--- config.mk ---
export PLATFORM = ihp-sg13g2
export DESIGN_NAME = skolem_cex_scanner_flat
export DESIGN_NICKNAME = d
export VERILOG_FILES = /design/src/rtl/skolem_cex_scanner_pkg.sv /design/src/rtl/skolem_cex_scanner_if.sv /design/src/rtl/skolem_cnf_eval.sv /design/src/rtl/skolem_cex_scanner.sv /design/src/flat_wrapper.sv
export SDC_FILE = /design/constraint.sdc
export NUM_CORES = 1
export LEC_CHECK = 0
export ABC_AREA = 0
export BUFFER_PORTS_ARGS = -buffer_cell sg13g2_buf_2
export CELL_PAD_IN_SITES_DETAIL_PLACEMENT = 1
export CELL_PAD_IN_SITES_GLOBAL_PLACEMENT = 1
export CORE_UTILIZATION = 36
export DETAILED_ROUTE_END_ITERATION = 12
export PLACE_DENSITY = 0.78
export REMOVE_ABC_BUFFERS = 1
export SLEW_MARGIN = 25
export SYNTH_ARGS = -nofsm -noshare
export SYNTH_HDL_FRONTEND = slang
export SYNTH_SLANG_ARGS = --single-unit
--- constraint.sdc ---
create_clock -name clk -period 1.8 [get_ports clk]
set_clock_uncertainty 0.1 [all_clocks]
set_input_delay 0.18 -clock clk [delete_from_list [all_inputs] [get_ports clk]]
set_output_delay 0.18 -clock clk [all_outputs]
set_load 0.02 [all_outputs]
--- src/rtl/skolem_cex_scanner_pkg.sv ---
// Shared types and slice-offset helpers for the Skolem counterexample scanner.
package skolem_pkg;

  typedef enum logic [2:0] {
    IDLE,
    SCAN_Y,
    CHECK,
    NEXT_X,
    FIN
  } state_t;

  // Start bit of clause idx inside a flattened clause mask bus.
  function automatic int unsigned clause_off(input int unsigned idx, input int unsigned nv);
    return idx * nv;
  endfunction

  // Start bit of cube (yi, ti) inside a flattened a_/c_ literal mask bus.
  function automatic int unsigned cube_off(input int unsigned yi, input int unsigned ti,
                                           input int unsigned nt, input int unsigned nx);
    return (yi * nt + ti) * nx;
  endfunction

endpackage

--- src/rtl/skolem_cex_scanner_if.sv ---
// Formula/handshake/result bundle between a controller (master) and the scanner (slave).
interface skolem_cex_scanner_if #(
  parameter int NUM_X       = 2,
  parameter int NUM_Y       = 2,
  parameter int NUM_CLAUSES = 4,
  parameter int NUM_TERMS   = 2
);
  localparam int NV    = NUM_X + NUM_Y;
  localparam int CUBES = NUM_Y * NUM_TERMS;

  logic                         start;
  logic [NUM_CLAUSES-1:0]       clause_en;
  logic [NUM_CLAUSES*NV-1:0]    clause_pos;
  logic [NUM_CLAUSES*NV-1:0]    clause_neg;
  logic [CUBES-1:0]             a_term_en;
  logic [CUBES-1:0]             c_term_en;
  logic [CUBES*NUM_X-1:0]       a_pos;
  logic [CUBES*NUM_X-1:0]       a_neg;
  logic [CUBES*NUM_X-1:0]       c_pos;
  logic [CUBES*NUM_X-1:0]       c_neg;
  logic [NUM_Y-1:0]             g;
  logic                         busy;
  logic                         done;
  logic                         cex_found;
  logic [NUM_X-1:0]             cex_x;
  logic [NUM_Y-1:0]             cex_g;
  logic [NUM_Y-1:0]             cex_y;

  modport master (
    output start, clause_en, clause_pos, clause_neg, a_term_en, c_term_en,
           a_pos, a_neg, c_pos, c_neg, g,
    input  busy, done, cex_found, cex_x, cex_g, cex_y
  );

  modport slave (
    input  start, clause_en, clause_pos, clause_neg, a_term_en, c_term_en,
           a_pos, a_neg, c_pos, c_neg, g,
    output busy, done, cex_found, cex_x, cex_g, cex_y
  );

endinterface

--- src/rtl/skolem_cnf_eval.sv ---
// Combinational CNF evaluator: true iff every enabled clause has a satisfied literal.
module skolem_cnf_eval
  import skolem_pkg::*;
#(
  parameter int NUM_CLAUSES = 4,
  parameter int NV          = 4
) (
  input  logic [NUM_CLAUSES-1:0]    clause_en_i,
  input  logic [NUM_CLAUSES*NV-1:0] clause_pos_i,
  input  logic [NUM_CLAUSES*NV-1:0] clause_neg_i,
  input  logic [NV-1:0]             v_i,
  output logic                      valid_o
);

  always_comb begin
    // NOTE: default first so every path assigns valid_o and no latch is inferred.
    valid_o = 1'b1;
    for (int k = 0; k < NUM_CLAUSES; k++) begin
      if (clause_en_i[k] &&
          !((|(clause_pos_i[clause_off(k, NV) +: NV] & v_i)) ||
            (|(clause_neg_i[clause_off(k, NV) +: NV] & ~v_i)))) begin
        valid_o = 1'b0;
      end
    end
  end

endmodule

--- src/rtl/skolem_cex_scanner.sv ---
// Exhaustive Skolem-vector miter: reports the first x where F is satisfiable but F(x,y_syn) is not.
// Build option SKOLEM_G_ENUM_EN: enumerate every g internally instead of using the g port.
module skolem_cex_scanner
  import skolem_pkg::*;
#(
  parameter int NUM_X       = 2,
  parameter int NUM_Y       = 2,
  parameter int NUM_CLAUSES = 4,
  parameter int NUM_TERMS   = 2
) (
  input  logic                 clk,
  input  logic                 rst,
  skolem_cex_scanner_if.slave  bus
);

  localparam int NV = NUM_X + NUM_Y;

  state_t           state_q, state_d;
  logic [NUM_X-1:0] x_q, x_d;
  logic [NUM_Y-1:0] y_q, y_d;
  logic [NUM_Y-1:0] wit_q, wit_d;
  logic             cex_found_q, cex_found_d;
  logic [NUM_X-1:0] cex_x_q, cex_x_d;
  logic [NUM_Y-1:0] cex_g_q, cex_g_d;
  logic [NUM_Y-1:0] cex_y_q, cex_y_d;
  logic [NUM_Y-1:0] g_eff;
  logic [NUM_Y-1:0] a_val, c_val, y_syn;
  logic             f_search, f_syn;
  logic             busy, done;

`ifdef SKOLEM_G_ENUM_EN
  logic [NUM_Y-1:0] g_q, g_d;
  assign g_eff = g_q;
`else
  assign g_eff = bus.g;
`endif

  function automatic logic cube_hit(input logic [NUM_X-1:0] x, input logic [NUM_X-1:0] pos,
                                    input logic [NUM_X-1:0] neg);
    return ((x & pos) == pos) && ((~x & neg) == neg);
  endfunction

  // a_i / c_i as OR of enabled cubes over the current x.
  always_comb begin
    a_val = '0;
    c_val = '0;
    for (int i = 0; i < NUM_Y; i++) begin
      for (int t = 0; t < NUM_TERMS; t++) begin
        if (bus.a_term_en[i*NUM_TERMS+t] &&
            cube_hit(x_q, bus.a_pos[cube_off(i, t, NUM_TERMS, NUM_X) +: NUM_X],
                          bus.a_neg[cube_off(i, t, NUM_TERMS, NUM_X) +: NUM_X]))
          a_val[i] = 1'b1;
        if (bus.c_term_en[i*NUM_TERMS+t] &&
            cube_hit(x_q, bus.c_pos[cube_off(i, t, NUM_TERMS, NUM_X) +: NUM_X],
                          bus.c_neg[cube_off(i, t, NUM_TERMS, NUM_X) +: NUM_X]))
          c_val[i] = 1'b1;
      end
    end
  end

  assign y_syn = a_val | (g_eff & ~c_val);

  skolem_cnf_eval #(.NUM_CLAUSES(NUM_CLAUSES), .NV(NV)) u_cnf_search (
    .clause_en_i  (bus.clause_en),
    .clause_pos_i (bus.clause_pos),
    .clause_neg_i (bus.clause_neg),
    .v_i          ({y_q, x_q}),
    .valid_o      (f_search)
  );

  skolem_cnf_eval #(.NUM_CLAUSES(NUM_CLAUSES), .NV(NV)) u_cnf_syn (
    .clause_en_i  (bus.clause_en),
    .clause_pos_i (bus.clause_pos),
    .clause_neg_i (bus.clause_neg),
    .v_i          ({y_syn, x_q}),
    .valid_o      (f_syn)
  );

  // State register: FSM state plus all scan counters and result registers.
  always_ff @(posedge clk) begin
    if (rst) begin
      state_q     <= IDLE;
      x_q         <= '0;
      y_q         <= '0;
      wit_q       <= '0;
      cex_found_q <= 1'b0;
      cex_x_q     <= '0;
      cex_g_q     <= '0;
      cex_y_q     <= '0;
`ifdef SKOLEM_G_ENUM_EN
      g_q         <= '0;
`endif
    end else begin
      // NOTE: non-blocking so every register samples pre-edge values regardless of order.
      state_q     <= state_d;
      x_q         <= x_d;
      y_q         <= y_d;
      wit_q       <= wit_d;
      cex_found_q <= cex_found_d;
      cex_x_q     <= cex_x_d;
      cex_g_q     <= cex_g_d;
      cex_y_q     <= cex_y_d;
`ifdef SKOLEM_G_ENUM_EN
      g_q         <= g_d;
`endif
    end
  end

  // Next-state logic.
  always_comb begin
    state_d     = state_q;
    x_d         = x_q;
    y_d         = y_q;
    wit_d       = wit_q;
    cex_found_d = cex_found_q;
    cex_x_d     = cex_x_q;
    cex_g_d     = cex_g_q;
    cex_y_d     = cex_y_q;
`ifdef SKOLEM_G_ENUM_EN
    g_d         = g_q;
`endif
    unique case (state_q)
      IDLE: begin
        if (bus.start) begin
          state_d     = SCAN_Y;
          x_d         = '0;
          y_d         = '0;
          cex_found_d = 1'b0;
          cex_x_d     = '0;
          cex_g_d     = '0;
          cex_y_d     = '0;
        end
      end
      SCAN_Y: begin
        if (f_search) begin
          wit_d   = y_q;
          state_d = CHECK;
`ifdef SKOLEM_G_ENUM_EN
          g_d     = '0;
`endif
        end else if (y_q == '1) begin
          state_d = NEXT_X;
        end else begin
          y_d = y_q + 1'b1;
        end
      end
      CHECK: begin
        if (!f_syn) begin
          cex_found_d = 1'b1;
          cex_x_d     = x_q;
          cex_g_d     = g_eff;
          cex_y_d     = wit_q;
          state_d     = FIN;
        end else begin
`ifdef SKOLEM_G_ENUM_EN
          if (g_q == '1) state_d = NEXT_X;
          else           g_d     = g_q + 1'b1;
`else
          state_d = NEXT_X;
`endif
        end
      end
      NEXT_X: begin
        if (x_q == '1) begin
          state_d = FIN;
        end else begin
          x_d     = x_q + 1'b1;
          y_d     = '0;
          state_d = SCAN_Y;
        end
      end
      FIN:     state_d = IDLE;
      default: state_d = IDLE;
    endcase
  end

  // Output logic.
  always_comb begin
    busy = (state_q == SCAN_Y) || (state_q == CHECK) || (state_q == NEXT_X);
    done = (state_q == FIN);
  end

  assign bus.busy      = busy;
  assign bus.done      = done;
  assign bus.cex_found = cex_found_q;
  assign bus.cex_x     = cex_x_q;
  assign bus.cex_g     = cex_g_q;
  assign bus.cex_y     = cex_y_q;

endmodule
--- src/flat_wrapper.sv ---
// flat-port wrapper written by rule: the top's interface ports become plain ports
module skolem_cex_scanner_flat import skolem_pkg::*;
#(
  parameter int NUM_X       = 2,
  parameter int NUM_Y       = 2,
  parameter int NUM_CLAUSES = 4,
  parameter int NUM_TERMS   = 2
)
  (clk, rst, bus_start, bus_clause_en, bus_clause_pos, bus_clause_neg, bus_a_term_en, bus_c_term_en, bus_a_pos, bus_a_neg, bus_c_pos, bus_c_neg, bus_g, bus_busy, bus_done, bus_cex_found, bus_cex_x, bus_cex_g, bus_cex_y);
  skolem_cex_scanner_if #(.NUM_X(NUM_X), .NUM_Y(NUM_Y), .NUM_CLAUSES(NUM_CLAUSES), .NUM_TERMS(NUM_TERMS)) bus_i ();
  input  logic clk;
  input  logic rst;
  input wire logic [$bits(bus_i.start)-1:0] bus_start;
  input wire logic [$bits(bus_i.clause_en)-1:0] bus_clause_en;
  input wire logic [$bits(bus_i.clause_pos)-1:0] bus_clause_pos;
  input wire logic [$bits(bus_i.clause_neg)-1:0] bus_clause_neg;
  input wire logic [$bits(bus_i.a_term_en)-1:0] bus_a_term_en;
  input wire logic [$bits(bus_i.c_term_en)-1:0] bus_c_term_en;
  input wire logic [$bits(bus_i.a_pos)-1:0] bus_a_pos;
  input wire logic [$bits(bus_i.a_neg)-1:0] bus_a_neg;
  input wire logic [$bits(bus_i.c_pos)-1:0] bus_c_pos;
  input wire logic [$bits(bus_i.c_neg)-1:0] bus_c_neg;
  input wire logic [$bits(bus_i.g)-1:0] bus_g;
  output wire logic [$bits(bus_i.busy)-1:0] bus_busy;
  output wire logic [$bits(bus_i.done)-1:0] bus_done;
  output wire logic [$bits(bus_i.cex_found)-1:0] bus_cex_found;
  output wire logic [$bits(bus_i.cex_x)-1:0] bus_cex_x;
  output wire logic [$bits(bus_i.cex_g)-1:0] bus_cex_g;
  output wire logic [$bits(bus_i.cex_y)-1:0] bus_cex_y;
  assign bus_i.start = bus_start;
  assign bus_i.clause_en = bus_clause_en;
  assign bus_i.clause_pos = bus_clause_pos;
  assign bus_i.clause_neg = bus_clause_neg;
  assign bus_i.a_term_en = bus_a_term_en;
  assign bus_i.c_term_en = bus_c_term_en;
  assign bus_i.a_pos = bus_a_pos;
  assign bus_i.a_neg = bus_a_neg;
  assign bus_i.c_pos = bus_c_pos;
  assign bus_i.c_neg = bus_c_neg;
  assign bus_i.g = bus_g;
  assign bus_busy = bus_i.busy;
  assign bus_done = bus_i.done;
  assign bus_cex_found = bus_i.cex_found;
  assign bus_cex_x = bus_i.cex_x;
  assign bus_cex_g = bus_i.cex_g;
  assign bus_cex_y = bus_i.cex_y;
  skolem_cex_scanner #(.NUM_X(NUM_X), .NUM_Y(NUM_Y), .NUM_CLAUSES(NUM_CLAUSES), .NUM_TERMS(NUM_TERMS)) u_core (.clk(clk), .rst(rst), .bus(bus_i));
endmodule
--- ihp-sg13g2_excerpts/config.mk ---
# Excerpt of ihp-sg13g2/config.mk
# The design's config.mk overrides what is set with ?=.
export DONT_USE_CELLS += \
sg13g2_lgcp_1 \
sg13g2_sighold \
sg13g2_slgcp_1 \
sg13g2_dfrbp_2
export IO_PLACER_V ?= Metal2
export IO_PLACER_H ?= Metal3
export CORE_MARGIN ?= 17.5
export PLACE_DENSITY ?= 0.65
export MIN_ROUTING_LAYER    ?= Metal2
export MAX_ROUTING_LAYER    ?= Metal5
--- ihp-sg13g2_excerpts/tech.lef ---
# Excerpt of ihp-sg13g2/lef/sg13g2_tech.lef
LAYER Metal1
  TYPE ROUTING ;
  DIRECTION HORIZONTAL ;
  PITCH 0.42 ;
  WIDTH 0.16 ;
END Metal1
LAYER Metal2
  TYPE ROUTING ;
  DIRECTION VERTICAL ;
  PITCH 0.48 ;
  WIDTH 0.20 ;
END Metal2
LAYER Metal3
  TYPE ROUTING ;
  DIRECTION HORIZONTAL ;
  PITCH 0.42 ;
  WIDTH 0.20 ;
END Metal3
LAYER Metal4
  TYPE ROUTING ;
  DIRECTION VERTICAL ;
  PITCH 0.48 ;
  WIDTH 0.20 ;
END Metal4
LAYER Metal5
  TYPE ROUTING ;
  DIRECTION HORIZONTAL ;
  PITCH 0.42 ;
  WIDTH 0.20 ;
END Metal5
# Excerpt of ihp-sg13g2/lef/sg13g2_stdcell.lef
SITE CoreSite
  CLASS CORE ;
  SIZE 0.48 BY 3.78 ;
END CoreSite
--- ihp-sg13g2_excerpts/setRC.tcl ---
# Excerpt of ihp-sg13g2/setRC.tcl
# Resistance in kohm and capacitance in pF, per um of wire. Final timing uses extracted values instead.
set_layer_rc -layer Metal2 -resistance 2.53519E-03 -capacitance 1.69121E-04
set_layer_rc -layer Metal3 -resistance 1.54329E-03 -capacitance 1.82832E-04
set_layer_rc -layer Metal4 -resistance 6.31424E-04 -capacitance 1.66454E-04
set_layer_rc -layer Metal5 -resistance 6.84051E-04 -capacitance 8.57431E-05
set_wire_rc -signal -resistance 2.07259E-03 -capacitance 1.73072E-04
set_wire_rc -clock -resistance 2.48603E-03 -capacitance 1.44812E-04
--- ihp-sg13g2_excerpts/cells.lib ---
/* An excerpt, not the whole library; the values are those that the flow read. It holds, for a
   selection of cell families, the type with the most total area after synthesis (run 1). It also
   covers part of the worst setup path after synthesis (run 1). Some of that path's arcs have their
   delay table, in full. Where several tables fit an arc's edges, the slowest sets its delay; tables
   that set no delay on this path are left out. Other cells, attributes and tables are omitted. */
/* ihp-sg13g2/lib/sg13g2_stdcell_typ_1p20V_25C.lib */
library (sg13g2_stdcell_typ_1p20V_25C) {
  delay_model : table_lookup;
  capacitive_load_unit (1,pf);
  leakage_power_unit : "1pW";
  time_unit : "1ns";
  voltage_unit : "1V";
  input_threshold_pct_fall : 50;
  input_threshold_pct_rise : 50;
  nom_temperature : 25;
  nom_voltage : 1.2;
  output_threshold_pct_fall : 50;
  output_threshold_pct_rise : 50;
  slew_lower_threshold_pct_fall : 20;
  slew_lower_threshold_pct_rise : 20;
  slew_upper_threshold_pct_fall : 80;
  slew_upper_threshold_pct_rise : 80;
  operating_conditions (sg13g2_stdcell_typ_1p20V_25C) {
    process : 1;
    temperature : 25;
    voltage : 1.2;
  }
  lu_table_template (TIMING_DELAY_7x7ds1) {
    variable_1 : input_net_transition;
    variable_2 : total_output_net_capacitance;
  }
  cell (sg13g2_buf_16) {
    area : 45.36;
    cell_leakage_power : 1385.39;
    pin (X) {
      direction : "output";
      function : "A";
      max_capacitance : 4.8;
    }
    pin (A) {
      direction : "input";
      capacitance : 0.0170499;
    }
  }
  cell (sg13g2_buf_4) {
    area : 14.5152;
    pin (X) {
      direction : "output";
      function : "A";
      max_capacitance : 1.2;
      timing () {
        related_pin : "A";
        timing_sense : positive_unate;
        timing_type : combinational;
        cell_rise (TIMING_DELAY_7x7ds1) {
          index_1 ("0.0186, 0.0966, 0.174, 0.3294, 0.6408, 1.263, 2.5074");
          index_2 ("0.001, 0.0936, 0.156, 0.2592, 0.432, 0.72, 1.2");
          values ( \
            "0.0708627, 0.146472, 0.190494, 0.262318, 0.382614, 0.582578, 0.915767", \
            "0.112562, 0.189354, 0.233147, 0.305124, 0.425221, 0.625319, 0.958699", \
            "0.142069, 0.221334, 0.264958, 0.336668, 0.456993, 0.657009, 0.989728", \
            "0.186016, 0.270647, 0.313167, 0.384914, 0.504516, 0.704125, 1.03711", \
            "0.250398, 0.343617, 0.387176, 0.458528, 0.576566, 0.774763, 1.10751", \
            "0.343592, 0.452729, 0.497676, 0.567669, 0.685707, 0.882699, 1.21466", \
            "0.476174, 0.609273, 0.659483, 0.731131, 0.84833, 1.04444, 1.3752" \
          );
        }
      }
    }
    pin (A) {
      direction : "input";
      capacitance : 0.00370215;
    }
  }
  cell (sg13g2_dfrbpq_1) {
    area : 48.9888;
    cell_leakage_power : 510.516;
    pin (Q) {
      direction : "output";
      function : "IQ";
      max_capacitance : 0.3;
    }
    pin (CLK) {
      direction : "input";
      capacitance : 0.00276968;
    }
    pin (D) {
      direction : "input";
      capacitance : 0.00141962;
    }
    pin (RESET_B) {
      direction : "input";
      capacitance : 0.00508666;
    }
    ff (IQ,IQN) {
      clear : "RESET_B'";
      clocked_on : "CLK";
      next_state : "D";
    }
  }
  cell (sg13g2_mux2_1) {
    area : 18.144;
    cell_leakage_power : 246.339;
    pin (X) {
      direction : "output";
      function : "(!S*A0)+(S*A1)";
      max_capacitance : 0.3;
      timing () {
        related_pin : "S";
        timing_sense : negative_unate;
        timing_type : combinational;
        when : "(A0 * !A1)";
        cell_fall (TIMING_DELAY_7x7ds1) {
          index_1 ("0.0186, 0.0966, 0.174, 0.3294, 0.6408, 1.263, 2.5074");
          index_2 ("0.001, 0.0234, 0.039, 0.0648, 0.108, 0.18, 0.3");
          values ( \
            "0.138607, 0.204684, 0.240811, 0.299048, 0.395457, 0.555442, 0.821987", \
            "0.171992, 0.237997, 0.274246, 0.332492, 0.428918, 0.58914, 0.855724", \
            "0.193266, 0.259153, 0.295551, 0.353757, 0.450214, 0.610351, 0.876965", \
            "0.223782, 0.289763, 0.326061, 0.384371, 0.480781, 0.640974, 0.90745", \
            "0.268417, 0.334422, 0.370815, 0.429111, 0.525507, 0.685743, 0.952196", \
            "0.330238, 0.396961, 0.433315, 0.491585, 0.588106, 0.748273, 1.01484", \
            "0.412935, 0.481315, 0.517845, 0.576458, 0.672935, 0.833431, 1.0999" \
          );
        }
      }
    }
    pin (A0) {
      direction : "input";
      capacitance : 0.00278055;
    }
    pin (A1) {
      direction : "input";
      capacitance : 0.00288461;
    }
    pin (S) {
      direction : "input";
      capacitance : 0.00505031;
    }
  }
  cell (sg13g2_nand3_1) {
    area : 9.072;
    cell_leakage_power : 87.1848;
    pin (Y) {
      direction : "output";
      function : "!(A*B*C)";
      max_capacitance : 0.3;
    }
    pin (A) {
      direction : "input";
      capacitance : 0.00287977;
    }
    pin (B) {
      direction : "input";
      capacitance : 0.00300949;
    }
    pin (C) {
      direction : "input";
      capacitance : 0.00297917;
    }
  }
  cell (sg13g2_nand4_1) {
    area : 10.8864;
    pin (Y) {
      direction : "output";
      function : "!(A*B*C*D)";
      max_capacitance : 0.3;
      timing () {
        related_pin : "C";
        timing_sense : negative_unate;
        timing_type : combinational;
        cell_fall (TIMING_DELAY_7x7ds1) {
          index_1 ("0.0186, 0.0966, 0.174, 0.3294, 0.6408, 1.263, 2.5074");
          index_2 ("0.001, 0.0234, 0.039, 0.0648, 0.108, 0.18, 0.3");
          values ( \
            "0.0791897, 0.257114, 0.379621, 0.581898, 0.920276, 1.48483, 2.42468", \
            "0.10484, 0.287102, 0.410026, 0.612881, 0.951772, 1.51633, 2.45636", \
            "0.122763, 0.31317, 0.436788, 0.639716, 0.978718, 1.5433, 2.48382", \
            "0.149237, 0.359991, 0.487556, 0.692292, 1.03187, 1.59691, 2.53813", \
            "0.184844, 0.43981, 0.57861, 0.793643, 1.13878, 1.70466, 2.64554", \
            "0.231357, 0.56474, 0.728882, 0.968928, 1.3381, 1.91894, 2.86522", \
            "0.305536, 0.750595, 0.96008, 1.24848, 1.67121, 2.30329, 3.28792" \
          );
        }
      }
    }
    pin (A) {
      direction : "input";
      capacitance : 0.00287103;
    }
    pin (B) {
      direction : "input";
      capacitance : 0.00301034;
    }
    pin (C) {
      direction : "input";
      capacitance : 0.00302907;
    }
    pin (D) {
      direction : "input";
      capacitance : 0.00299934;
    }
  }
  cell (sg13g2_or3_1) {
    area : 12.7008;
    cell_leakage_power : 121.923;
    pin (X) {
      direction : "output";
      function : "(A+B+C)";
      max_capacitance : 0.3;
    }
    pin (A) {
      direction : "input";
      capacitance : 0.00259423;
    }
    pin (B) {
      direction : "input";
      capacitance : 0.00252763;
    }
    pin (C) {
      direction : "input";
      capacitance : 0.00240308;
    }
  }
}
* The excerpt's cells in the synthesized netlist (run 1)
** Instances and area
- dfrbpq_1 :: count 16, total area 783.8 um^2
- mux2_1 :: count 23, total area 417.3 um^2
- buf_16 :: count 4, total area 181.4 um^2
- or3_1 :: count 13, total area 165.1 um^2
- nand3_1 :: count 18, total area 163.3 um^2
- nand4_1 :: count 8, total area 87.1 um^2
- buf_4 :: count 3, total area 43.5 um^2
- types not in the excerpt (23) :: count 138, total area 1235.5 um^2
- total :: count 223, total area 3077.1 um^2

* Worst setup path after synthesis (run 1), arc by arc
Ideal clock, no wire load.
** Start of the path
- Path kind :: register -> register
- Launch clock arrival :: 0.0000 ns
** Arc by arc
- dfrbpq_1 :: pins CLK to Q, edge in and out rise to rise, input slew 0.0000 ns, load capacitance 0.0173 pF, arc delay 0.1948 ns
- buf_16 :: pins A to X, edge in and out rise to rise, input slew 0.0798 ns, load capacitance 0.0504 pF, arc delay 0.0954 ns
- mux2_2 :: pins S to X, edge in and out rise to fall, input slew 0.0291 ns, load capacitance 0.0023 pF, arc delay 0.1667 ns
- or3_1 :: pins C to X, edge in and out fall to fall, input slew 0.0353 ns, load capacitance 0.0054 pF, arc delay 0.1334 ns
- and3_2 :: pins B to X, edge in and out fall to fall, input slew 0.0415 ns, load capacitance 0.0126 pF, arc delay 0.1069 ns
- o21ai_1 :: pins A2 to Y, edge in and out fall to rise, input slew 0.0369 ns, load capacitance 0.0031 pF, arc delay 0.0806 ns
- nand4_1 :: pins C to Y, edge in and out rise to fall, input slew 0.0704 ns, load capacitance 0.0029 pF, arc delay 0.1114 ns
- nand4_1 :: pins D to Y, edge in and out fall to rise, input slew 0.0776 ns, load capacitance 0.0039 pF, arc delay 0.0688 ns
- buf_4 :: pins A to X, edge in and out rise to rise, input slew 0.0509 ns, load capacitance 0.0352 pF, arc delay 0.1163 ns
- mux2_1 :: pins S to X, edge in and out rise to fall, input slew 0.0526 ns, load capacitance 0.0026 pF, arc delay 0.1578 ns
- a21o_1 :: pins B1 to X, edge in and out fall to fall, input slew 0.0355 ns, load capacitance 0.0014 pF, arc delay 0.0984 ns
** At the end point
- Arrival time :: 1.3306 ns
- Required time :: 1.5807 ns
- Path slack :: 0.2501 ns

==> results.yml, run 1 <==
clocking:
  insertion_delay_ns: 0.19
  cts-root-buf: "buf_4"
  clk_pin_slew_ns: 0.04
  clock_sinks: 16
  cts_tree: "done"
  ctsHtreeMaxLevel: 2
  ctsHoldBuffers: 0
  cts_buffers: 5
  clk_path_buf_depth: 2
timing:
  tightest_slew_ns: 0.411
  maxSlewHeadroom: 0.836
  drv_slew: 0
  setup_viol: 0
  period_needed_ns: 1.73
  rsz0062_at_grt: "yes"
  period_share: 0.963
  drv_fanout: 0
  hold_viol_final: 0
  fmax_mhz: 577
  holdWs_ns: 0.130
layout:
  post-route-util: 0.492
  nNetsFinal: 432
  area_delta_synth_final_pct: 33.7
  drive_above_1_share: 0.332
  fill_cells: 650
  n_antenna_cell: 0
  final_cell_count_no_fill: 349
power_and_ir_drop:
  finalPower_mw: 0.961
  power.density_nw_per_um2: 234
  internal-power_mw: 0.738
  p_sw_frac: 0.231
  clock_power_share: 0.196
  sequentialPowerShare: 0.528
  power_frac_comb: 0.277
  irDropWorstVdd_mv: 1.86
  p_sw_mw: 0.222
  leakagePower_nw: 250
synth:
  synthTopCellsByArea: "dfrbpq_1, mux2_1, buf_16, or3_1, nand3_1"
  yosysWarnings: 1
  syn_area_um2: 3080
  synth.top_cell.area_share: 0.255
  syn_inst: 223
  avgSynthCellArea_um2: 13.8
  yosysSeqAreaShare: 0.255
  synth_seq_cells: 16
  synth.largest_area_cell: "dfrbpq_1"
  yosysUniqueCellTypes: 30
floorplanning:
  initial_core_util: 0.368
  die_x_um: 127
  io_pins: 90
  core_region_area_um2: 8360
  tapCellCount: 0
  rows: 24
  die-area_um2: 16200
  die-height_um: 127
grt:
  grt_pass1_vias: 2027
  grt_pass1_wl_mm: 13.2
  grt_overflow_total: 0
  antenna_found_initial: 0
  grt.total_usage: 0.0734
  grt_max_degree: 9
routing:
  drc: 0
  vias: 1925
  finalWirelength_mm: 8.90
  firstDrtPassIters: 4
  via_per_inst: 5.52
  wl_per_cell_um: 25.5
  antenna_left: 0
  drt_iter0_drc: 112
setup_path:
  critPathLaunchType: "register"
  worstPathRequired_ns: 1.76
  worstPathArrival_ns: 1.70
  path_class: "reg -> reg"
  end_kind: "register"
  cp_max_fo: 7
place:
  gp_congestion: 0.578
  hpwl_mm: 7.58
  port_buffers: 89
  placed_cells: 334
run_status:
  status: "finished clean"
run:
  drv_cap: 0
hold_path:
  hp-class: "in -> reg"
==> final cells by class <==
cell class	instances	area (um2)	share of cell area
clock buffers	5	72.6	0.0176
multi-input cells	171	1900	0.462
flip-flops and latches	16	787	0.191
tie cells	16	116	0.0282
repair buffers	118	1110	0.270
inverters	23	125	0.0304
==> layout by cell type, fill, tap and decap left out, drive strengths merged <==
master  count
nand3      18
buf       123
mux2       25
inv        23
nand4       8
o21ai      12
nor2b       9
nor3       17
a221oi      6
a22oi       2
and2        3
tiehi      16
or2         7
nand2      13
nor2        8
a21o        3
a21oi      14
or3        14
nand2b     10
and3        2
dfrbpq     16
==> power by group through the flow <==
stage	Combinational [mW]	Clock (mW)	Sequential (mW)
6_report	0.266	0.188	0.507
5_1_grt	0.291	0.211	0.508
4_1_cts	0.249	0.193	0.507
3_5_place_dp	0.247	0	0.512
3_3_place_gp	0.242	0	0.512
2_1_floorplan	0.126	0	0.517
==> flip-flops by register name, summed over array words and instances (netlist names) <==
name	count
u_core.bus.cex_found	1
u_core.y_q	2
u_core.bus.cex_g	2
u_core.x_q	2
u_core.bus.cex_x	2
u_core.wit_q	2
u_core.bus.cex_y	2
u_core.state_q	3
==> Yosys cell counts (all sizes together) <==
cell type and instances:
buf 12, and2 3, a221oi 6, or3 14
or2 7, nor2b 9, nand2b 10, inv 23
a22oi 2, dfrbpq 16, tiehi 1, nand4 8
nand3 18, a21oi 14, and3 2, nor2 8
nor3 17, mux2 25, o21ai 12, a21o 3
nand2 13
==> routing by layer <==
layer / routed length [um] / track usage
Metal5: 0 / 0
Metal4: 100 / 0
Metal3: 3810 / 0.112
Metal2: 4980 / 0.192
==> final timing paths <==
kind,from,endpoint,slack [ns],depth (start not counted)
worst max-delay path,u_core.x_q[1],u_core.bus.cex_g[1],0.07,11
worst min-delay path,bus_g[1],u_core.bus.cex_g[1],0.13,3
worst max register to register,u_core.x_q[1],u_core.bus.cex_g[1],0.07,11
worst min register to register,u_core.bus.cex_x[1],u_core.bus.cex_x[1],0.22,2
==> cells by family after synthesis <==
logic type	after synthesis	share of synthesized area
simple gates	109	0.343
mux	25	0.149
buf+inv	35	0.127
other cells	1	0.00236
flops	16	0.255
compound gates	37	0.125
==> worst max-delay path, cell delays in order (launching register included) <==
cell      delay, ns
dfrbpq_2       0.21
buf_1          0.09
mux2_1         0.16
or3_1          0.17
nand3_1        0.09
nand3_1        0.12
nand4_1        0.08
nand4_1        0.17
buf_8          0.13
buf_8          0.07
or3_2          0.17
nand3_1        0.05
==> metrics by stage <==
| step | worst slack, ns | setup TNS, ns | cell area [um2] |
|---|---|---|---|
| after floorplan | -0.181 | -1.34 | 2920 |
| after global placement | 0.0774 | 0 | 3920 |
| after detailed placement | 0.00390 | 0 | 3920 |
| after CTS | 0.0321 | 0 | 3990 |
| after global routing | -0.0390 | -0.182 | 4110 |
| final | 0.0658 | 0 | 4110 |
==> timing repair <==
action | in CTS | in global routing
pin swaps | 3 | 15
resized for setup | 1 | 7
endpoints found under the setup margin | 6 | 11
setup buffers | 0 | 10
hold endpoints to repair | 0 | 0
Note: power is estimated with default switching activity, not from simulation.
==> run 2: changes to the inputs <==
--- a/config.mk
+++ b/config.mk
@@ -9,9 +9,9 @@
 export BUFFER_PORTS_ARGS = -buffer_cell sg13g2_buf_2
 export CELL_PAD_IN_SITES_DETAIL_PLACEMENT = 1
 export CELL_PAD_IN_SITES_GLOBAL_PLACEMENT = 1
-export CORE_UTILIZATION = 36
+export CORE_UTILIZATION = 35
 export DETAILED_ROUTE_END_ITERATION = 12
-export PLACE_DENSITY = 0.78
+export PLACE_DENSITY = 0.76
 export REMOVE_ABC_BUFFERS = 1
 export SLEW_MARGIN = 25
 export SYNTH_ARGS = -nofsm -noshare
==> results.yml, run 2 (synthesis results as in run 1) <==
layout:
  nNetsFinal: 438
  n_antenna_cell: 0
  final_area_um2: 4220
  regMostFlops: "u_core.state_q"
  layout_common_cells: "buf_2, inv_1, mux2_1"
  layout_commonest_cell: "buf_2"
  fill_cells: 647
  largest_reg_flops: 3
  drive_above_1_share: 0.363
  multi_input_area_um2: 1930
  area_delta_synth_final_pct: 37.2
  regArea_um2: 787
grt:
  antenna_found_initial: 0
  grt_pass1_vias: 2051
  grt_pass1_wl_mm: 14.0
  grt_max_degree: 9
  grt_overflow_total: 0
  grt.total_usage: 0.0767
setup_path:
  r2r_end: "u_core.bus.cex_x[0]"
  worstPathArrival_ns: 1.73
  cp_max_fo: 7
  r2r-start: "u_core.x_q[1]"
  worstPathRequired_ns: 1.76
  end_kind: "register"
  reg2reg_depth: 12
  r2r_slack_ns: 0.02
  path_class: "reg -> reg"
  critPathLaunchType: "register"
clocking:
  insertion_delay_ns: 0.18
  clk_pin_slew_ns: 0.04
  clock_sinks: 16
  ctsHoldBuffers: 0
  clk_path_buf_depth: 2
  cts_tree: "done"
  cts_buffers: 5
  ctsHtreeMaxLevel: 2
  cts-root-buf: "buf_4"
floorplanning:
  die-height_um: 129
  io_pins: 90
  tapCellCount: 0
  die_x_um: 129
  core_region_area_um2: 8450
  rows: 24
  initial_core_util: 0.364
  die-area_um2: 16600
place:
  hpwl_mm: 7.92
  port_buffers: 89
  dp_slack_ns: -0.0378
  gp_congestion: 0.596
  place_area_um2: 3930
routing:
  drc: 0
  drt_iter0_drc: 116
  antenna_left: 0
  vias: 1946
  wl_per_cell_um: 26.9
  via_per_inst: 5.48
  finalWirelength_mm: 9.55
  firstDrtPassIters: 4
timing:
  rsz0062_at_grt: "yes"
  tns_ns: 0
  period_needed_ns: 1.78
  hold_viol_final: 0
  drv_slew: 0
  fmax_mhz: 563
  maxSlewHeadroom: 0.833
  period_share: 0.988
  drv_fanout: 0
  fin_ws_ns: 0.0222
  setup_viol: 0
  tightest_slew_ns: 0.419
power_and_ir_drop:
  leakagePower_nw: 252
  finalPower_mw: 0.970
  irDropWorstVdd_mv: 2.67
  power.density_nw_per_um2: 230
hold_path:
  hp-start: "bus_g[1]"
  hold_path_end: "u_core.bus.cex_g[1]"
  holdPathStages: 3
  hp-class: "in -> reg"
run:
  drv_cap: 0
run_status:
  status: "finished clean"
run 2: changes by cell type in the layout (fill, tap and decap cells not counted), sizes merged:
cell,delta
buf,+6
run 2: final cells by class:
type | instances | share of cell area
Multi-Input combinational cell | 171 | 0.456
Inverter | 23 | 0.0297
Sequential cell | 16 | 0.187
Timing Repair Buffer | 124 | 0.283
Clock buffer | 5 | 0.0172
Tie cell | 16 | 0.0275
run 2: where the power goes:
group / internal, mW / total (mW) / switching (mW)
registers: 0.497 / 0.508 / 0.0113
logic: 0.144 / 0.273 / 0.130
clock network: 0.102 / 0.189 / 0.0870
total: 0.742 / 0.970 / 0.228
run 2: critical path, cell delays in order (launching register included):
cell	delay (ns)
dfrbpq_2	0.21
buf_8	0.09
or2_1	0.10
a221oi_1	0.13
buf_2	0.12
a21o_2	0.14
o21ai_1	0.07
nand4_1	0.06
nand4_1	0.18
buf_4	0.15
buf_8	0.08
or3_1	0.15
nand3_1	0.06
run 2: what timing repair did:
action                     in CTS  in global routing
setup endpoints to repair       8                 10
setup buffers                   5                  8
gates resized for setup         6                 16
pin swaps                       7                 26
cloned                          0                  0
run 2: stage by stage:
step	cells	utilization	hold slack [ns]
2_1_floorplan	226	-	0.133
3_3_place_gp	338	0.465	0.202
3_5_place_dp	338	0.465	0.211
4_1_cts	347	0.482	0.113
5_1_grt	355	0.500	0.130
6_report	355	0.500	0.121
run 2: worst max-delay path by stage:
| stage | from | end | slack [ns] | cells past startpoint |
|---|---|---|---|---|
| after floorplan | u_core.x_q[0] | u_core.bus.cex_g[1] | -0.18 | 8 |
| after global placement | u_core.x_q[1] | u_core.bus.cex_x[1] | 0.02 | 11 |
| after detailed placement | u_core.x_q[1] | u_core.bus.cex_x[0] | -0.04 | 11 |
| after CTS | u_core.x_q[0] | u_core.bus.cex_x[0] | 0.02 | 11 |
| after global routing | u_core.x_q[1] | u_core.bus.cex_x[0] | -0.07 | 12 |
| final | u_core.x_q[1] | u_core.bus.cex_x[0] | 0.02 | 12 |
run 2: metal layers:
metal / track usage / wire [um] / share of wire
Metal5: 0 / 0 / 0
Metal2: 0.191 / 5370 / 0.56
Metal4: 0 / 114 / 0.012
Metal3: 0.123 / 4070 / 0.43
